$ cat src/rtl/byte_stripe_pkg.sv
// byte_stripe_pkg
// Shared types for the transmit-side byte striper and for any model that
// un-stripes its lanes again.
//   DATA_W_DEF   : default byte / lane width
//   IDLE_W       : width of the collector idle counter (FLUSH_CYCLES <= 15)
//   coll_state_e : collector state, EMPTY (no byte held) / HALF (lane-0 byte held)
//   pair_t       : one frame worth of lane data {d0, d1, v0, v1}
package byte_stripe_pkg;

  localparam int DATA_W_DEF = 8;
  localparam int IDLE_W     = 4;

  typedef enum logic {
    EMPTY = 1'b0,
    HALF  = 1'b1
  } coll_state_e;

  // Width is fixed to DATA_W_DEF; the striper is instantiated at that width.
  typedef struct packed {
    logic [DATA_W_DEF-1:0] d0;
    logic [DATA_W_DEF-1:0] d1;
    logic                  v0;
    logic                  v1;
  } pair_t;

endpackage

$ cat src/rtl/byte_striping_if.sv
// byte_striping_if
// Byte stream in, two-lane frame out.
//   data_in / valid_in              : serial byte stream (no backpressure)
//   data_stripe_0/1, valid_stripe_0/1 : lane bytes, held for a whole frame
//   stripe_phase                    : frame phase, commit at end of phase 1
// Modports: master = byte source / lane sink side, slave = striper.
interface byte_striping_if #(
  parameter int DATA_W = 8
);
  logic [DATA_W-1:0] data_in;
  logic              valid_in;
  logic [DATA_W-1:0] data_stripe_0;
  logic [DATA_W-1:0] data_stripe_1;
  logic              valid_stripe_0;
  logic              valid_stripe_1;
  logic              stripe_phase;

  modport master (
    output data_in, valid_in,
    input  data_stripe_0, data_stripe_1, valid_stripe_0, valid_stripe_1,
           stripe_phase
  );

  modport slave (
    input  data_in, valid_in,
    output data_stripe_0, data_stripe_1, valid_stripe_0, valid_stripe_1,
           stripe_phase
  );
endinterface

$ cat src/rtl/byte_striping.sv
// byte_striping
// Distributes a serial byte stream at clk_2f alternately onto two lanes
// (lane 0 first). Lane outputs only change on frame boundaries (every second
// clk_2f edge) so the serializers behind can sample them at clk_f.
// A lone lane-0 byte followed by FLUSH_CYCLES idle cycles is sent on its own.
// Ports:
//   clk_2f : sole clock, posedge
//   reset  : synchronous, active-high
//   bus    : byte_striping_if.slave (byte in, lanes/valids/phase out)
module byte_striping
  import byte_stripe_pkg::*;
#(
  parameter int DATA_W       = DATA_W_DEF,
  parameter int FLUSH_CYCLES = 3
) (
  input  logic             clk_2f,
  input  logic             reset,
  byte_striping_if.slave   bus
);

  localparam logic [IDLE_W-1:0] FLUSH_LAST = IDLE_W'(FLUSH_CYCLES - 1);

  logic                  phase_q,      phase_d;
  coll_state_e           state_q,      state_d;
  logic [DATA_W-1:0]     stage_0_q,    stage_0_d;
  logic [IDLE_W-1:0]     idle_cnt_q,   idle_cnt_d;
  pair_t                 pair_buf_q,   pair_buf_d;
  logic                  pair_valid_q, pair_valid_d;
  pair_t                 lanes_q,      lanes_d;

  logic                  pair_set;   // a complete (or flushed) pair forms this edge
  logic                  commit;     // this edge ends a frame

  // Collector: pairs consecutive bytes, or flushes a lone byte after idling.
  always_comb begin
    state_d    = state_q;
    stage_0_d  = stage_0_q;
    idle_cnt_d = idle_cnt_q;
    pair_buf_d = pair_buf_q;
    pair_set   = 1'b0;
    unique case (state_q)
      EMPTY: begin
        if (bus.valid_in) begin
          stage_0_d  = bus.data_in;
          idle_cnt_d = '0;
          state_d    = HALF;
        end
      end
      HALF: begin
        if (bus.valid_in) begin
          pair_buf_d = '{d0: stage_0_q, d1: bus.data_in, v0: 1'b1, v1: 1'b1};
          pair_set   = 1'b1;
          state_d    = EMPTY;
        end else if (idle_cnt_q == FLUSH_LAST) begin
          // Enough idle cycles: ship lane 0 alone; next byte restarts on lane 0.
          pair_buf_d = '{d0: stage_0_q, d1: '0, v0: 1'b1, v1: 1'b0};
          pair_set   = 1'b1;
          state_d    = EMPTY;
        end else begin
          idle_cnt_d = idle_cnt_q + 1'b1;
        end
      end
      default: state_d = EMPTY;
    endcase
  end

  // Frame commit. The commit reads the old pair_buf; a pair formed on the
  // same edge overwrites the buffer and keeps pair_valid set.
  always_comb begin
    phase_d = ~phase_q;
    commit  = phase_q;
    lanes_d = lanes_q;
    if (commit) begin
      if (pair_valid_q) begin
        lanes_d = pair_buf_q;
      end else begin
        lanes_d.v0 = 1'b0;
        lanes_d.v1 = 1'b0;
      end
    end
    pair_valid_d = pair_set | (pair_valid_q & ~commit);
  end

  always_ff @(posedge clk_2f) begin
    if (reset) begin
      phase_q      <= 1'b0;
      state_q      <= EMPTY;
      stage_0_q    <= '0;
      idle_cnt_q   <= '0;
      pair_buf_q   <= '0;
      pair_valid_q <= 1'b0;
      lanes_q      <= '0;
    end else begin
      phase_q      <= phase_d;
      state_q      <= state_d;
      stage_0_q    <= stage_0_d;
      idle_cnt_q   <= idle_cnt_d;
      pair_buf_q   <= pair_buf_d;
      pair_valid_q <= pair_valid_d;
      lanes_q      <= lanes_d;
    end
  end

  assign bus.data_stripe_0  = lanes_q.d0;
  assign bus.data_stripe_1  = lanes_q.d1;
  assign bus.valid_stripe_0 = lanes_q.v0;
  assign bus.valid_stripe_1 = lanes_q.v1;
  assign bus.stripe_phase   = phase_q;

endmodule
$ cat src/flat_wrapper.sv
// flat-port wrapper written by rule: the top's interface ports become plain ports
module byte_striping_flat import byte_stripe_pkg::*;
#(
  parameter int DATA_W       = DATA_W_DEF,
  parameter int FLUSH_CYCLES = 3
)
  (clk_2f, reset, bus_data_in, bus_valid_in, bus_data_stripe_0, bus_data_stripe_1, bus_valid_stripe_0, bus_valid_stripe_1, bus_stripe_phase);
  byte_striping_if #(.DATA_W(DATA_W)) bus_i ();
  input  logic clk_2f;
  input  logic reset;
  input wire logic [$bits(bus_i.data_in)-1:0] bus_data_in;
  input wire logic [$bits(bus_i.valid_in)-1:0] bus_valid_in;
  output wire logic [$bits(bus_i.data_stripe_0)-1:0] bus_data_stripe_0;
  output wire logic [$bits(bus_i.data_stripe_1)-1:0] bus_data_stripe_1;
  output wire logic [$bits(bus_i.valid_stripe_0)-1:0] bus_valid_stripe_0;
  output wire logic [$bits(bus_i.valid_stripe_1)-1:0] bus_valid_stripe_1;
  output wire logic [$bits(bus_i.stripe_phase)-1:0] bus_stripe_phase;
  assign bus_i.data_in = bus_data_in;
  assign bus_i.valid_in = bus_valid_in;
  assign bus_data_stripe_0 = bus_i.data_stripe_0;
  assign bus_data_stripe_1 = bus_i.data_stripe_1;
  assign bus_valid_stripe_0 = bus_i.valid_stripe_0;
  assign bus_valid_stripe_1 = bus_i.valid_stripe_1;
  assign bus_stripe_phase = bus_i.stripe_phase;
  byte_striping #(.DATA_W(DATA_W), .FLUSH_CYCLES(FLUSH_CYCLES)) u_core (.clk_2f(clk_2f), .reset(reset), .bus(bus_i));
endmodule
$ cat config.mk
export PLATFORM = asap7
export DESIGN_NAME = byte_striping_flat
export DESIGN_NICKNAME = d
export VERILOG_FILES = /design/src/rtl/byte_stripe_pkg.sv /design/src/rtl/byte_striping_if.sv /design/src/rtl/byte_striping.sv /design/src/flat_wrapper.sv
export SDC_FILE = /design/constraint.sdc
export NUM_CORES = 1
export LEC_CHECK = 0
export BUFFER_PORTS_ARGS = -buffer_cell BUFx2_ASAP7_75t_R
export CAP_MARGIN = 20
export CORE_MARGIN = 1.2
export CORE_UTILIZATION = 50
export CORNER = WC
export CTS_BUF_LIST = BUFx8_ASAP7_75t_R
export DETAILED_ROUTE_END_ITERATION = 7
export GPL_TIMING_DRIVEN = 0
export PLACE_DENSITY = 0.72
export SLEW_MARGIN = 40
export SYNTH_ARGS = -nofsm -noshare
export SYNTH_HDL_FRONTEND = slang
export SYNTH_SLANG_ARGS = --single-unit
export TNS_END_PERCENT = 20
$ cat constraint.sdc
# times in ps, capacitances in fF
create_clock -name clk_2f -period 861 [get_ports clk_2f]
set_clock_uncertainty 5 [all_clocks]
set_input_delay 43.05 -clock clk_2f [delete_from_list [all_inputs] [get_ports clk_2f]]
set_output_delay 43.05 -clock clk_2f [all_outputs]
set_load 2 [all_outputs]
## After elaboration in Yosys (flattened, before gate mapping)

Cells that the tools add are included.

- Add/sub/neg operators: 1
- $mul: 0
- Divide/modulo/power cells: 0
- Magnitude comparators: 0
- Eq/ne operators: 4
- Shift operators: 0
- Multiplexer cells: 14
- Bitwise gates (word level): 4
- Reduce and logical (&&, ||, !) cells: 5

Operators with widths:

| kind | count |
|---|---|
| 18-bit 2-to-1 mux | 2 |
| 4-bit 2-to-1 mux | 3 |
| 4-bit case mux with 2 select lines | 1 |
| 1-bit 2-to-1 mux | 6 |
| 2-bit inequality test (second input constant) | 3 |
| 2-bit AND reduction | 3 |
| 4-bit by 1-bit adder with 4-bit output (second input constant) | 1 |
| 4-bit by 2-bit equality test with 1-bit output (second input constant) | 1 |
| 3-bit AND reduction | 1 |
| 2-bit 2-to-1 mux | 1 |
| 1-bit inverter | 2 |
| 1-bit case mux with 2 select lines | 1 |
| 2-bit nonzero test | 1 |
| 1-bit bitwise AND | 1 |
| 1-bit bitwise OR | 1 |

- Flip-flop bits (word level): 51
- Bits in latches: 0
- Bits in writable memories: 0
- ROM bits: 0
- Input port bits: 11
- Output and inout bits: 19
- Word-level logic and storage cells: 41
- Memories: 0

## Longest topological paths before layout

- Depth after elaboration: 5
- Mapped depth: 6
- Mapped depth without buffers: 4

## Worst setup path before layout

OpenSTA, ideal clock, no wires.

- Path kind: register to register
- Start: register u_core.idle_cnt_q[0]
- End: register u_core.idle_cnt_q[0]
- Setup time: 28.3 ps
- Arrival: 280.8 ps
- Data required time: 827.7 ps
- Setup slack: 546.9 ps
- Stages on the path, launching flop included: 7
- Buffers on the path: 2
- Clock period less this slack: 314.1 ps
- Cells stage by stage: DFFHQNx1 BUFx6f INVx2 OA31x2 BUFx6f AND3x1 OA21x2

- Word-level cells in the longest chain between the ends: 4
- Elaborated cells on any way between the ends: 7
- Classes of those cells: add/sub (1); eq/ne (2); mux (3); reduce/logical (1)

Ends and longest elaborated chain:

| item | line | source |
|---|---|---|
| start, declared | byte_striping.sv:26 | `logic [IDLE_W-1:0] idle_cnt_q, idle_cnt_d;` |
| start signal, assigned | byte_striping.sv:97 | `idle_cnt_q <= idle_cnt_d;` |
| 4-bit by 1-bit adder with 4-bit output | byte_striping.sv:60 | `idle_cnt_d = idle_cnt_q + 1'b1;` |
| 4-bit 2-to-1 mux | byte_striping.sv:54 | `end else if (idle_cnt_q == FLUSH_LAST) begin` |
| 4-bit 2-to-1 mux | byte_striping.sv:50 | `if (bus.valid_in) begin` |
| 4-bit case mux with 2 select lines | byte_striping.sv:41 | `unique case (state_q)` |

Several ways; a longest one is shown, not always the timed one. The select of a mux whose other input is x is not followed.
A chain may end at the register's enable or synchronous reset.

## Final worst setup path

- Start: register u_core.phase_q, in the netlist u_core.bus.stripe_phase
- End: register u_core.lanes_q (netlist bit u_core.bus.data_stripe_0[4])

- Word-level cells in the longest chain between the ends: 1

Ends and longest elaborated chain:

| item | line | source |
|---|---|---|
| start, declared | byte_striping.sv:23 | `logic phase_q, phase_d;` |
| start signal, assigned | byte_striping.sv:94 | `phase_q <= phase_d;` |
| 2-bit AND reduction (no line) | -- |  |
| end signal, assigned | byte_striping.sv:100 | `lanes_q <= lanes_d;` |
| end, declared | byte_striping.sv:29 | `pair_t lanes_q, lanes_d;` |

No other way between the ends.

==> results.md <==
- Status: complete, no violations
- Gpl congestion: 0.524
- Die span in x: 10.5 µm
- Ranking of synthesized cells by area: DFFHQNx1, OA211x2, BUFx2
- Synth top area share: 45.5%
- Initial Util: 52.3%
- Pwr/cell area: 2880 mW/mm²
- Relative slew slack: 67.4%
- Fin area: 37.5 µm²
- Pin count of the biggest net entering global routing: 16
- DR pass1 iterations: 2
- CTS max path bufs: 2
- Worst Path Required: 923 ps
- Post-synthesis register bit count: 51
- M4 Usage GRT: 2.56%
- Cell Rows: 29
- Unrepaired setup endpoints after global routing: false
- Global routing's busiest layer: M2
- Congestion Overflow GR: 0
- Sink Count: 51
- Max Freq: 3.03 GHz
- Via density: 6.05
- Share of layout cells above drive strength 1: 44.6%
- Min-Delay Path Class: in2reg
- Setup violators final: 0
- Cts hold-fix bufs: 0
- Clock-pin transition on the worst setup and hold timing paths: 26 ps
- Non-filler cells, final: 338
- Number of global-route vias before repair: 1892
- Post-Route Hold Slack: 3.84 ps
- Hold Path Depth: 3
- Register area share after synthesis: 45.5%
- Most frequent cell after synthesis: DFFHQNx1
- Port Buffers: 28
- WL/cell: 1.54 µm
- Vias: 2045
- # DRC: 0
- CP endpoint kind: register
- Max IR drop VDD: 0.988 mV
- Worst-path maximum fanout: 10
- Power Total: 0.108 mW
- Die H: 10.5 µm
- CTS buffer count: 5
- Syn Inst Count: 244
- Synth area leader: DFFHQNx1
- Netlist Area Pre-Place: 32.7 µm²
- Post-synth ARST share: 0%
- Placed Instances: 330
- CTS root buffer: BUFx8
- H-tree levels: 2
- Global-route wire length before repair: 878 µm
- ANT cells: 0
- Leak: 481 nW
- Synth Warn #: 1
- Crit Path Class: reg2reg
- Clock Latency Late Sink: 69 ps
- Delay of the slowest critical-path stage: 101 ps
- Post-CTS setup buffers: 0
- Routing usage on M3: 10.9%
- Yosys cell types: 26
- CTS tree: done
- Critical-path cell list: NOR2x1 -> BUFx3 -> NAND2x1 -> OA211x2 -> BUFx2
- Syn_nets: 255
- Reg2Reg Depth: 5
- Tmin final: 330 ps
- Layout area overhead: 14.7%
- Post_cts resized: 0
- Final worst-path cycle share: 38.3%
- Fillcell total: 362
- CP arrival: 392 ps
- Crit start category: register
- Total GRT Usage: 6.13%
- Mapped Avg Cell Area: 0.134 µm²
- Slew @ Worst Pin: 104 ps
- Synth cell count leaders: DFFHQNx1, BUFx2, NAND2x1
- DP Wirelength: 382 µm
- Max_cap viols: 0
- I/O pin cnt: 30
- Placed cell area: 36.4 µm²
- Final hold violations: 0
- DIE AREA: 110 µm²
- CORE AREA: 62.6 µm²
- Number of DRC markers in iteration 0: 44
- Setup TNS Final: 0 ps
- Routed Antenna Nets: 0
- Number of nets in the layout: 290
- Synth Flop Type: DFFHQNx1
- Grt M2 use: 14.9%
- Final Max Slew Viols: 0
- Post-Route WL: 519 µm
- Worst path slowest cell: DFFHQNx1
-- where the power goes --
group	leakage [nW]	switching (mW)	total (mW)	internal, mW
Combinational	328	0.00671	0.0138	0.00672
Clock	19.0	0.0175	0.0340	0.0164
Sequential	134	0.00157	0.0603	0.0585
-- stage by stage --
stage / utilization [%] / setup WS, ps
6_report: 59.9 / 531
5_1_grt: 59.9 / 520
4_1_cts: 59.9 / 532
3_5_place_dp: 58.2 / 532
3_3_place_gp: 58.2 / 531
2_1_floorplan: - / 547
-- per-layer routing --
| layer | vias up | wire, µm |
|---|---|---|
| M3 | 102 | 221 |
| M2 | 1063 | 227 |
| M4 | 18 | 53 |
| M1 | 862 | - |
| M7 | - | 0 |
| M6 | 0 | 0 |
| M5 | 0 | 16 |
-- cells by family after synthesis --
group / count (synthesis) / share of synthesized area (%)
buf+inv: 67 / 13.9
simple gates: 66 / 18.8
compound gates: 60 / 21.8
flops: 51 / 45.5
-- placed cells by master, fill, tap and decap left out --
master and count:
BUFx2 61, DFFHQNx1 51, INVx1 25, NAND2x1 25
OA211x2 24, OA21x2 16, NOR2x1 14, AND4x1 10
AO21x1 9, AOI211x1 9, AND3x1 5, BUFx8 5
BUFx6f 4, BUFx3 3, INVx3 3, AND2x2 3
OR3x1 3, BUFx4f 1, NAND2x2 1, INVx2 1
OA31x2 1, OR2x2 1, NOR2x2 1, OR5x1 1
AOI21x1 1, OR4x1 1, NOR3x1 1
-- worst paths after layout --
kind                                      start                                        to  slack [ps]
max          u_core.bus.stripe_phase$_SDFF_PP0_  u_core.bus.data_stripe_0[4]$_SDFFE_PP0P_         531
max reg2reg  u_core.bus.stripe_phase$_SDFF_PP0_  u_core.bus.data_stripe_0[4]$_SDFFE_PP0P_         531
min reg2reg   u_core.pair_buf_q[1]$_SDFFE_PP0P_         u_core.pair_buf_q[1]$_SDFFE_PP0P_          76
min                                bus_valid_in         u_core.pair_buf_q[0]$_SDFFE_PP0P_           4
-- state kept, by name (all words and copies together) (netlist names) --
| signal | cells |
|---|---|
| u_core.pair_buf_q | 18 |
| u_core.bus.data_stripe_0 | 8 |
| u_core.bus.data_stripe_1 | 8 |
| u_core.stage_0_q | 8 |
| u_core.idle_cnt_q | 4 |
| u_core.bus.stripe_phase | 1 |
| u_core.bus.valid_stripe_0 | 1 |
| u_core.bus.valid_stripe_1 | 1 |
| u_core.pair_valid_q | 1 |
| u_core.state_q | 1 |
-- worst max-delay path: cells and delay by family (launching register included) --
kind	cells	cell delay, ps
compound gates	1	54
buf+inv	2	95
flops	1	101
simple gates	2	70
-- cell type report --
cell class / count / area, µm² / share of cell area [%]
Inverter: 26 / 1.18 / 3.15
Multi-Input combinational cell: 126 / 13.3 / 35.4
Tap cell: 58 / 1.69 / 4.51
Clock buffer: 5 / 0.875 / 2.33
Sequential cell: 51 / 14.9 / 39.7
Buffer: 41 / 3.37 / 8.98
Clock inverter: 3 / 0.190 / 0.505
Timing Repair Buffer: 28 / 2.04 / 5.44
Power figures use the tool's default switching activity.
